### src/rtl/anc_adapt_sched.sv
// Tap-sweep sequencer for the shared LMS weight-update datapath: one read,
// DP_LAT datapath cycles and one weight write-back per tap, once per audio sample.
module anc_adapt_sched #(
  parameter int NTAPS  = 16,
  parameter int AW     = 4,
  parameter int DP_LAT = 2
) (
  input  logic          Clk_100M,
  input  logic          Reset,
  input  logic          Start,
  input  logic [10:0]   Err_In,
  output logic [AW-1:0] Tap_Addr,
  output logic          Rd_En,
  input  logic [10:0]   Sig_Data,
  input  logic [10:0]   Wz_Data,
  output logic          Adapt_En,
  output logic [10:0]   Adapt_Sig,
  output logic [10:0]   Adapt_Err,
  output logic [10:0]   Adapt_Wz,
  input  logic [10:0]   Adapt_WzOut,
  output logic          Wz_Wr_En,
  output logic [AW-1:0] Wz_Wr_Addr,
  output logic [10:0]   Wz_Wr_Data,
  output logic          Busy,
  output logic          Done,
  output logic          Overrun
);

  localparam int LW = (DP_LAT > 1) ? $clog2(DP_LAT) : 1;
  localparam logic [AW-1:0] LAST_TAP = AW'(NTAPS - 1);
  localparam logic [LW-1:0] LAST_LAT = LW'(DP_LAT - 1);

  typedef enum logic [2:0] {
    S_IDLE  = 3'd0,
    S_READ  = 3'd1,
    S_EXEC  = 3'd2,
    S_WRITE = 3'd3,
    S_FIN   = 3'd4
  } state_e;

  state_e        state_q, state_d;
  logic [AW-1:0] tap_q, tap_d;
  logic [LW-1:0] lat_q, lat_d;
  logic [10:0]   err_q, err_d;
  logic [10:0]   sig_q, sig_d;
  logic [10:0]   wz_q, wz_d;
  logic [10:0]   wr_data_q, wr_data_d;
  logic [AW-1:0] wr_addr_q, wr_addr_d;
  logic          rd_en_q, rd_en_d;
  logic          en_q, en_d;
  logic          wr_en_q, wr_en_d;
  logic          busy_q, busy_d;
  logic          done_q, done_d;
  logic          overrun_q, overrun_d;

  // Next-state, datapath operand capture and output decode from the next state
  always_comb begin
    state_d   = state_q;
    tap_d     = tap_q;
    lat_d     = lat_q;
    err_d     = err_q;
    sig_d     = sig_q;
    wz_d      = wz_q;
    wr_data_d = wr_data_q;
    overrun_d = Start && (state_q != S_IDLE);

    case (state_q)
      S_IDLE: begin
        if (Start) begin
          err_d = Err_In;
          tap_d = {AW{1'b0}};
          // A zero-magnitude error cannot move any weight, so skip the sweep
          state_d = (Err_In[9:0] == 10'd0) ? S_FIN : S_READ;
        end else begin
          state_d = S_IDLE;
        end
      end
      S_READ: begin
        lat_d   = {LW{1'b0}};
        state_d = S_EXEC;
      end
      S_EXEC: begin
        // Memory data arrives during the first EXEC cycle (one-cycle read latency)
        if (lat_q == {LW{1'b0}}) begin
          sig_d = Sig_Data;
          wz_d  = Wz_Data;
        end else begin
          sig_d = sig_q;
        end
        if (lat_q == LAST_LAT) begin
          wr_data_d = Adapt_WzOut;
          state_d   = S_WRITE;
        end else begin
          lat_d = lat_q + {{(LW-1){1'b0}}, 1'b1};
        end
      end
      S_WRITE: begin
        if (tap_q == LAST_TAP) begin
          tap_d   = {AW{1'b0}};
          state_d = S_FIN;
        end else begin
          tap_d   = tap_q + {{(AW-1){1'b0}}, 1'b1};
          state_d = S_READ;
        end
      end
      S_FIN: begin
        state_d = S_IDLE;
      end
      default: begin
        tap_d   = {AW{1'b0}};
        state_d = S_IDLE;
      end
    endcase

    rd_en_d   = (state_d == S_READ);
    en_d      = (state_d == S_EXEC);
    wr_en_d   = (state_d == S_WRITE);
    busy_d    = (state_d != S_IDLE);
    done_d    = (state_d == S_FIN);
    wr_addr_d = (state_d == S_WRITE) ? tap_q : wr_addr_q;
  end

  // State and registered outputs; reset clears everything and drops any pending write
  always_ff @(posedge Clk_100M) begin
    if (!Reset) begin
      state_q   <= S_IDLE;
      tap_q     <= {AW{1'b0}};
      lat_q     <= {LW{1'b0}};
      err_q     <= 11'd0;
      sig_q     <= 11'd0;
      wz_q      <= 11'd0;
      wr_data_q <= 11'd0;
      wr_addr_q <= {AW{1'b0}};
      rd_en_q   <= 1'b0;
      en_q      <= 1'b0;
      wr_en_q   <= 1'b0;
      busy_q    <= 1'b0;
      done_q    <= 1'b0;
      overrun_q <= 1'b0;
    end else begin
      state_q   <= state_d;
      tap_q     <= tap_d;
      lat_q     <= lat_d;
      err_q     <= err_d;
      sig_q     <= sig_d;
      wz_q      <= wz_d;
      wr_data_q <= wr_data_d;
      wr_addr_q <= wr_addr_d;
      rd_en_q   <= rd_en_d;
      en_q      <= en_d;
      wr_en_q   <= wr_en_d;
      busy_q    <= busy_d;
      done_q    <= done_d;
      overrun_q <= overrun_d;
    end
  end

  assign Tap_Addr   = tap_q;
  assign Rd_En      = rd_en_q;
  assign Adapt_En   = en_q;
  assign Adapt_Sig  = sig_q;
  assign Adapt_Err  = err_q;
  assign Adapt_Wz   = wz_q;
  assign Wz_Wr_En   = wr_en_q;
  assign Wz_Wr_Addr = wr_addr_q;
  assign Wz_Wr_Data = wr_data_q;
  assign Busy       = busy_q;
  assign Done       = done_q;
  assign Overrun    = overrun_q;

endmodule

### config.mk
export PLATFORM = asap7
export DESIGN_NAME = anc_adapt_sched
export DESIGN_NICKNAME = d
export VERILOG_FILES = /design/src/rtl/anc_adapt_sched.sv
export SDC_FILE = /design/constraint.sdc
export NUM_CORES = 1
export LEC_CHECK = 0
export ABC_AREA = 1
export BUFFER_PORTS_ARGS = -buffer_cell BUFx3_ASAP7_75t_R
export CAP_MARGIN = 20
export CORE_MARGIN = 0.5
export CORE_UTILIZATION = 30
export CORNER = BC
export CTS_CLUSTER_DIAMETER = 8
export CTS_CLUSTER_SIZE = 30
export DETAILED_ROUTE_END_ITERATION = 16
export GPL_TIMING_DRIVEN = 0
export MAX_ROUTING_LAYER = M5
export PLACE_DENSITY = 0.62
export SLEW_MARGIN = 20
export SYNTH_ARGS = -nofsm -noshare
export SYNTH_HDL_FRONTEND = slang
export SYNTH_SLANG_ARGS = --single-unit
### constraint.sdc
# times in ps, capacitances in fF
create_clock -name Clk_100M -period 390 [get_ports Clk_100M]
set_input_delay 78 -clock Clk_100M [delete_from_list [all_inputs] [get_ports Clk_100M]]
set_output_delay 78 -clock Clk_100M [all_outputs]
set_load 2 [all_outputs]
==> run_results.csv, run 1 <==
group,metric,value,unit
outcome,status,"completed",
power_and_ir_drop,swShare,26.8,%
logic_synthesis,yosysWarnings,1,
layout,drive_gt1_share,42.3,%
cts,cts_setup_buffers,0,
worst_hold_path,min_from,"Adapt_Wz[7]",
drt,highest_layer,"M5",
layout,fillCellCount,665,
drt,route.m3.wl,305,um
place,gp_congestion,0.509,
cts,cts_buffers,9,
floorplan,dieArea,153,um2
timing,period_share,55.3,%
cts,cts_hold_buf,0,
run,drv_cap,0,
power_and_ir_drop,clock_power_share,31.8,%
drt,drt_iter0_markers,45,
worst_setup_path,cp.required,312,ps
worst_setup_path,end_kind,"output port",
floorplan,die_h,12.4,um
power_and_ir_drop,netSwitchingPower,0.152,mW
logic_synthesis,synth.avg_cell_area,0.130,um2
layout,final_nets,459,
logic_synthesis,ys_seq_area_share,46.0,%
grt,grt_pass1_vias,2754,
worst_setup_path,r2r-start,"state_q[0]",
timing,worst_slack,174,ps
worst_setup_path,slowest_stage,"DFFHQNx1",
floorplan,die_w,12.4,um
place,pre_cts_ws,196,ps
cts,cts_tree,"done",
drt,avgRoutedWirePerCell,1.48,um
timing,tns,0,ps
drt,drtPass1Iterations,2,
power_and_ir_drop,p_int,0.415,mW
cts,clkTransAtPathRegs,14,ps
timing,tightest_slew,80.7,ps
worst_setup_path,critical_path.top_delay_family,"flip-flops",
worst_setup_path,reg2regPathDepth,6,
timing,min_period,216,ps
timing,fmax,4640,MHz
drt,drt-total-wl,736,um
drt,detail-route-antenna-nets,0,
power_and_ir_drop,power.total,0.567,mW
worst_setup_path,cp_cell_sequence,"INVx1 -> BUFx3",
timing,setup_violations,0,
grt,grt_usage,8.26,%
logic_synthesis,yosysUniqueCellTypes,22,
layout,diodes,0,
worst_setup_path,rr_endpoint,"Adapt_Err[4]",
worst_hold_path,whs_endpoint,"Adapt_Wz[7]",
drt,drc_errors,0,
layout,finalInstanceArea,51.7,um2
drt,vias,2677,
timing,hold_viol,0,
worst_setup_path,worst_path_largest_cell_delay,52,ps
floorplan,core,125,um2
timing,rsz0062_at_grt,"false",
grt,grt_max_degree,11,
cts,cts_resized,0,
worst_setup_path,path_class,"register to output port",
drt,wl_m2,316,um
worst_setup_path,path_buf_inv,2,
logic_synthesis,syn_inst,298,
logic_synthesis,synth_fp_nets,345,
worst_setup_path,cp_max_fo,5,
logic_synthesis,ys_seq_elements,61,
cts,clkSinkCount,61,
grt,grt-ovfl-total,0,
cts,clockRootBuffer,"BUFx4",
cts,htreeDepth,3,
layout,stdcell_count,498,
power_and_ir_drop,seq_power_share,47.8,%
worst_hold_path,hp-class,"register to register",
cts,clockBufferDepth,2,
power_and_ir_drop,cellLeakagePower,31.2,nW
place,dpl.hpwl,590,um
worst_setup_path,cp-startpoint,"Tap_Addr[2]",
layout,syn2layout_area_growth,33.7,%
floorplan,start_util,31.0,%
worst_setup_path,start_kind,"register",
timing,finalMaxSlewViolations,0,
layout,post-route-util,41.4,%
drt,vias_per_cell,5.38,
floorplan,std_cell_rows,41,
power_and_ir_drop,combPwrFrac,20.5,%
place,io_buffers,103,
worst_hold_path,min_path_cells,1,
power_and_ir_drop,power_density,11000,nW/um2
timing,fin_hold_ws,36.1,ps
power_and_ir_drop,ir_drop,3670,uV
grt,grt_pass1_wl,1220,um
floorplan,io-pin-count,105,
worst_setup_path,r2r_slack,222,ps
timing,slew_headroom,74.8,%
place,dp.cells,483,
timing,skew,2.76,ps
logic_synthesis,synth_area,38.7,um2
cts,clk_latency,45,ps
place,placed_area,50.1,um2
worst_setup_path,arrival,138,ps
drt,wl_m4,55,um
## power by group through the flow
stage | Clock [mW] | Sequential (mW) | Combinational [mW]
2_1_floorplan | 0 | 0.278 | 0.0725
3_3_place_gp | 0 | 0.279 | 0.117
3_5_place_dp | 0 | 0.279 | 0.118
4_1_cts | 0.183 | 0.271 | 0.118
5_1_grt | 0.190 | 0.272 | 0.122
6_report | 0.180 | 0.271 | 0.116
## final cells by class
type / count / area [um2] / area share [%]
sequential: 61 / 17.8 / 34.4
tap: 82 / 2.39 / 4.62
inverter: 69 / 3.05 / 5.89
clock buffer: 15 / 1.65 / 3.18
multi-input combinational: 152 / 16.4 / 31.6
timing repair buffer: 103 / 9.01 / 17.4
buffer: 16 / 1.49 / 2.87
## layout by cell type (no fill, tap or decap)
cell / netlist / routed
XOR2x2: 1 / 1
OA21x2: 27 / 27
OR2x2: 1 / 1
NAND2x1: 13 / 13
DFFHQNx1: 61 / 61
INVx2: 2 / 2
AND2x2: 5 / 5
BUFx4: 0 / 9
BUFx3: 6 / 109
AO21x1: 7 / 7
NAND2x2: 4 / 4
BUFx12: 0 / 1
BUFx5: 1 / 1
AOI21x1: 41 / 41
OA211x2: 1 / 1
NOR3x1: 1 / 1
NOR2x2: 1 / 1
BUFx2: 6 / 8
OAI21x1: 35 / 35
BUFx4f: 1 / 4
BUFx6f: 2 / 2
INVx1: 67 / 67
AND3x1: 2 / 2
NOR2x1: 13 / 13
## Yosys cell counts
library cell / count / area share, %
AND3x1: 2 / 0.45
OR2x2: 1 / 0.23
BUFx6f: 2 / 0.75
BUFx5: 1 / 0.30
BUFx3: 6 / 1.4
AOI21x1: 41 / 12
NOR2x2: 1 / 0.38
DFFHQNx1: 61 / 46
AND2x2: 5 / 1.1
INVx2: 2 / 0.30
NOR2x1: 13 / 2.9
AO21x1: 7 / 1.6
NAND2x1: 13 / 2.9
OA21x2: 27 / 7.1
XOR2x2: 1 / 0.41
INVx1: 67 / 7.6
NAND2x2: 4 / 1.5
OAI21x1: 35 / 11
OA211x2: 1 / 0.30
BUFx4f: 1 / 0.30
NOR3x1: 1 / 0.41
BUFx2: 6 / 1.1
## state kept, by name, indices dropped and copies added, names as in the netlist
register    cells
Wz_Wr_En        1
Adapt_En        1
state_q         3
Adapt_Err      11
Rd_En           1
lat_q           1
Wz_Wr_Data     11
Wz_Wr_Addr      4
Tap_Addr        4
Adapt_Wz       11
Overrun         1
Adapt_Sig      11
Busy            1
## cells by family (layout without fill, tap and decap cells)
logic type             count (synthesis)  in the layout  share of synthesized area (%)
AO/OA/AOI/OAI                        111            111                           31.9
buffers and inverters                 85            203                           11.7
flip-flops                            61             61                           46.0
AND/OR/NAND/NOR                       40             40                           9.98
XOR/XNOR                               1              1                          0.414
## worst max-delay path by stage
stage / depth (start not counted) / end / slack [ps]
after floorplan: 5 / Adapt_Sig[2] / 212
after global routing: 2 / Tap_Addr[2] / 168
after CTS: 2 / Tap_Addr[2] / 174
after global placement: 6 / Adapt_Err[3] / 196
after detailed placement: 6 / Adapt_Err[2] / 196
final: 2 / Tap_Addr[2] / 174
## routing by layer
layer  GRT usage [%]  vias up
M1                 -     1154
M2              14.4     1329
M3              10.9      129
M4              2.81       65
M5              3.42        0
M6                 -        0
M7                 -        -
## worst register-to-register path, delay by kind of cell, from the launching register on
| kind | cells | stage delay, ps |
|---|---|---|
| flip-flops | 1 | 50 |
| AND/OR/NAND/NOR | 2 | 40 |
| buffers and inverters | 2 | 36 |
| AO/OA/AOI/OAI | 2 | 35 |
No activity file was read; power rests on OpenSTA's default activity.
==> run 2, diff against run 1 <==
Settings changed: ABC_AREA 1 to 0.
Clock period 390 ps to 213 ps, I/O delays scaled along.
==> run_results.csv, run 2 <==
group,metric,value,unit
drt,vias_per_cell,5.65,
place,pre_cts_ws,30.3,ps
place,gp_congestion,0.570,
layout,diodes,0,
worst_setup_path,path_buf_inv,4,
outcome,status,"completed",
logic_synthesis,ys_seq_area_share,47.9,%
timing,worst_slack,35.8,ps
floorplan,start_util,30.3,%
grt,grt_usage,8.31,%
worst_setup_path,worst_path_largest_cell_delay,39,ps
timing,fin_hold_ws,8.79,ps
logic_synthesis,async_reset_ff_share,0,%
cts,cts_resized,0,
worst_setup_path,critPathMostFrequentCell,"BUFx3",
place,dpl.hpwl,567,um
cts,cts_buffers,9,
worst_hold_path,min_from,"Start",
timing,finalMaxSlewViolations,0,
timing,setup_violations,0,
cts,clkSinkCount,61,
layout,multi_input_area,14.7,um2
cts,clockRootBuffer,"BUFx4",
layout,drive_gt1_share,55.0,%
layout,final_nets,446,
logic_synthesis,yosysWarnings,1,
timing,rsz0062_at_grt,"false",
layout,syn2layout_area_growth,35.9,%
cts,clockBufferDepth,2,
worst_setup_path,arrival,215,ps
timing,period_share,83.2,%
timing,min_period,177,ps
logic_synthesis,synthMostInstantiatedCell,"INVx1",
logic_synthesis,syn_inst,285,
grt,grt_max_degree,11,
logic_synthesis,synth.avg_cell_area,0.130,um2
place,io_buffers,103,
timing,tightest_slew,40.4,ps
drt,drc_errors,0,
cts,cts_tree,"done",
drt,drtPass1Iterations,2,
floorplan,dieArea,147,um2
cts,clkTransAtPathRegs,15,ps
worst_setup_path,cp-startpoint,"state_q[0]",
timing,skew,2.43,ps
floorplan,die_w,12.1,um
worst_setup_path,cp.required,251,ps
worst_setup_path,r2r_slack,36,ps
logic_synthesis,yosysUniqueCellTypes,30,
worst_setup_path,cp_max_fo,10,
drt,avgRoutedWirePerCell,1.54,um
logic_synthesis,synth_area,37.1,um2
worst_setup_path,r2r-start,"state_q[0]",
logic_synthesis,synth_fp_nets,332,
logic_synthesis,ys_seq_elements,61,
worst_setup_path,end_kind,"register",
grt,grt_pass1_wl,1230,um
worst_setup_path,start_kind,"register",
logic_synthesis,synth_top_area_share,47.9,%
drt,vias,2747,
worst_hold_path,hp-class,"primary input to register",
layout,final_cell_mix,"106 x BUFx3, 62 x INVx1, 61 x DFFHQNx1, 49 x OA211x2, 30 x NAND2x1",
grt,grt_pass1_vias,2782,
grt,grt-ovfl-total,0,
floorplan,core,123,um2
layout,seq_area,17.8,um2
timing,slew_headroom,87.4,%
timing,fmax,5640,MHz
cts,htreeDepth,3,
run,drv_cap,0,
logic_synthesis,synth.largest_area_cell,"DFFHQNx1",
worst_setup_path,cp_cell_sequence,"BUFx6f -> INVx3 -> OR4x1 -> BUFx3 -> BUFx3 -> NAND2x1 -> OA211x2",
logic_synthesis,synth_area_leaders,"DFFHQNx1 48%, OA211x2 15%, INVx1 7.3%",
cts,cts_setup_buffers,0,
cts,cts_hold_buf,0,
worst_setup_path,slowest_stage,"DFFHQNx1",
logic_synthesis,synth_ff_type,"DFFHQNx1",
power_and_ir_drop,cellLeakagePower,34.5,nW
worst_setup_path,path_class,"register to register",
worst_setup_path,critical_path.top_delay_family,"buffers and inverters",
floorplan,die_h,12.1,um
drt,drt_iter0_markers,62,
power_and_ir_drop,power_density,22700,nW/um2
drt,drt-total-wl,748,um
drt,detail-route-antenna-nets,0,
floorplan,io-pin-count,105,
timing,hold_viol,0,
floorplan,std_cell_rows,41,
cts,clk_latency,45,ps
logic_synthesis,ys_top_cells_by_count,"62 x INVx1, 61 x DFFHQNx1, 49 x OA211x2, 30 x NAND2x1, 22 x OR2x2",
timing,tns,0,ps
layout,fillCellCount,663,
layout,layout_commonest_cell,"BUFx3",
power_and_ir_drop,ir_drop,9340,uV
[run 2: cells by family (layout without fill, tap and decap cells)]
kind of cell	Yosys count	in the layout	synth area share, %
DFF	61	61	47.9
buffers and inverters	83	202	12.6
AOI/OAI and AO/OA	60	60	19.2
xor gates and xnor gates	2	2	0.903
and+or+nand+nor	79	79	19.4
[run 2: per-layer routing]
| metal | global-route usage, % | wire length [um] | up-vias |
|---|---|---|---|
| M1 | - | - | 1144 |
| M2 | 14.9 | 331 | 1389 |
| M3 | 11.0 | 306 | 167 |
| M4 | 3.31 | 76 | 47 |
| M5 | 2.66 | 33 | 0 |
| M6 | - | 0 | 0 |
| M7 | - | 0 | - |
[run 2: stage by stage]
| step | power [mW] | utilization, % | cells | area (um2) |
|---|---|---|---|---|
| final | 1.15 | 41.2 | 486 | 50.4 |
| after global routing | 1.18 | 41.2 | 486 | 50.4 |
| after CTS | 1.16 | 41.2 | 486 | 50.4 |
| after detailed placement | 0.794 | 39.6 | 470 | 48.5 |
| after global placement | 0.793 | 39.6 | 470 | 48.5 |
| after floorplan | 0.701 | - | 285 | 37.1 |
[run 2: final timing paths]
kind                  endpoint  cells past startpoint
hold / removal         Overrun                      2
setup reg to reg  Adapt_Sig[8]                      7
hold reg to reg    Tap_Addr[3]                      1
setup / recovery  Adapt_Sig[8]                      7
[run 2: cell type report]
type	instances	area share, %
repair buffers	103	17.9
flip-flops and latches	61	35.3
well taps	82	4.74
plain buffers	19	3.44
clock buffers	14	3.50
inverters	64	5.81
multi-input cells	141	29.1
clock inverters	2	0.289
[run 2: where the power goes]
part	internal, mW	leakage (nW)	total, mW	switching (mW)
clock network	0.211	1.55	0.369	0.158
registers	0.492	9.97	0.511	0.0191
logic	0.149	23.0	0.266	0.117
==> run 3, diff against run 2 <==
Settings changed: ABC_AREA 0 to 1.
Clock period 213 ps to 170 ps, I/O delays scaled along.
==> run_results.csv, run 3 (synthesized netlist as in run 1, its figures left out) <==
group,metric,value,unit
drt,wl_m4,54,um
drt,route.m3.wl,331,um
place,io_buffers,103,
layout,layout_commonest_cell,"BUFx3",
floorplan,core,125,um2
worst_hold_path,min_path_cells,2,
layout,diodes,0,
cts,clk_latency,45,ps
drt,highest_layer,"M5",
cts,cts_buffers,9,
floorplan,io-pin-count,105,
timing,worst_slack,3.62,ps
cts,clkTransAtPathRegs,16,ps
worst_setup_path,r2r-start,"state_q[0]",
floorplan,start_util,31.0,%
worst_setup_path,end_kind,"register",
grt,grt-ovfl-total,0,
worst_setup_path,cp.required,208,ps
worst_hold_path,hp-class,"primary input to register",
layout,drive_gt1_share,48.3,%
power_and_ir_drop,cellLeakagePower,33.5,nW
grt,grt_usage,8.30,%
cts,clockRootBuffer,"BUFx4",
grt,grt_pass1_wl,1230,um
drt,detail-route-antenna-nets,0,
timing,min_period,166,ps
drt,avgRoutedWirePerCell,1.42,um
floorplan,std_cell_rows,41,
drt,vias_per_cell,5.37,
timing,rsz0062_at_grt,"true",
worst_setup_path,rr_endpoint,"Adapt_Err[4]",
grt,grt_pass1_vias,2806,
worst_setup_path,path_class,"register to register",
drt,vias,2871,
worst_setup_path,reg2regPathDepth,6,
place,pre_cts_ws,-1.15,ps
floorplan,die_h,12.4,um
timing,fmax,6010,MHz
worst_hold_path,min_from,"Start",
worst_setup_path,arrival,204,ps
cts,clkSinkCount,61,
power_and_ir_drop,power_density,24200,nW/um2
timing,slew_headroom,74.6,%
cts,htreeDepth,3,
place,gp_congestion,0.509,
drt,drt-total-wl,761,um
place,dpl.hpwl,590,um
floorplan,dieArea,153,um2
cts,cts_tree,"done",
grt,grt_max_degree,11,
layout,fillCellCount,635,
worst_setup_path,r2r_slack,4,ps
timing,period_share,97.9,%
layout,syn2layout_area_growth,41.1,%
drt,drc_errors,0,
cts,clockBufferDepth,2,
timing,setup_violations,0,
floorplan,die_w,12.4,um
power_and_ir_drop,ir_drop,8580,uV
timing,hold_viol,0,
outcome,status,"completed",
worst_hold_path,whs_endpoint,"Overrun",
layout,seq_area,17.8,um2
run,drv_cap,0,
drt,drt_iter0_markers,35,
worst_setup_path,start_kind,"register",
timing,skew,2.70,ps
drt,wl_m2,321,um
layout,final_cell_mix,"115 x BUFx3, 65 x INVx1, 57 x DFFHQNx1, 41 x AOI21x1, 39 x BUFx2",
layout,final_nets,496,
layout,multi_input_area,16.4,um2
timing,fin_hold_ws,11.2,ps
drt,drtPass1Iterations,2,
timing,finalMaxSlewViolations,0,
worst_setup_path,cp_max_fo,10,
timing,tightest_slew,81.1,ps
[run 3: cell count changes in the layout (fill, tap and decap cells not counted), sizes merged, moves of 6 or more]
cell   change
NAND2     -13
BUF       +35
OAI21     +33
OA21      +26
OR4        -6
OA211     -48
NOR2      +11
OR2       -21
AOI21     +39
[run 3: worst max-delay path, cell delays in order (launching register included)]
cell,delay [ps]
DFFHQNx2,51
NAND2x1,21
INVx2,12
NAND2x2,16
BUFx3,23
OA21x2,19
OA21x2,15
[run 3: worst max path at each step]
stage | from | slack (ps) | endpoint
after CTS | Tap_Addr[2] | 0.6 | Tap_Addr[2]
after global placement | state_q[0] | -1 | Adapt_Err[3]
after floorplan | state_q[0] | 10 | Adapt_Err[8]
final | state_q[0] | 4 | Adapt_Err[4]
after global routing | state_q[0] | -3 | Adapt_Err[4]
after detailed placement | state_q[0] | -1 | Adapt_Err[2]
[run 3: power breakdown]
group	switching, mW	total, mW	internal, mW
clock network	0.190	0.412	0.222
registers	0.0230	0.621	0.598
logic	0.140	0.286	0.145
total	0.353	1.32	0.966
[run 3: metal layers]
layer / up-vias / GRT usage [%]
M6: 0 / -
M7: - / -
M4: 65 / 2.65
M5: 0 / 3.26
M1: 1228 / -
M2: 1447 / 14.4
M3: 131 / 11.3
[run 3: per-stage QoR]
stage | total power [mW] | utilization (%) | cell area [um2] | setup TNS (ps) | instances
3_5_place_dp | 0.909 | 40.1 | 50.1 | -7.23 | 483
6_report | 1.32 | 43.7 | 54.6 | 0 | 535
3_3_place_gp | 0.909 | 40.1 | 50.1 | -9.49 | 483
5_1_grt | 1.36 | 43.7 | 54.6 | -20.7 | 535
4_1_cts | 1.32 | 42.5 | 53.1 | 0 | 516
2_1_floorplan | 0.804 | - | 38.7 | 0 | 298
[run 3: area by class of cell]
class | instances | area share [%]
flip-flops and latches | 61 | 32.7
plain buffers | 16 | 2.78
inverters | 69 | 5.63
well taps | 82 | 4.38
clock buffers | 15 | 3.02
multi-input cells | 152 | 30.0
repair buffers | 140 | 21.5
[run 3: what timing repair did]
item | CTS | global route
endpoints found under the hold margin | 18 | 15
setup endpoints to repair | 3 | 37
pin swaps | 0 | 0
hold buffers | 18 | 15
gates resized for setup | 3 | 5
setup buffers | 0 | 4
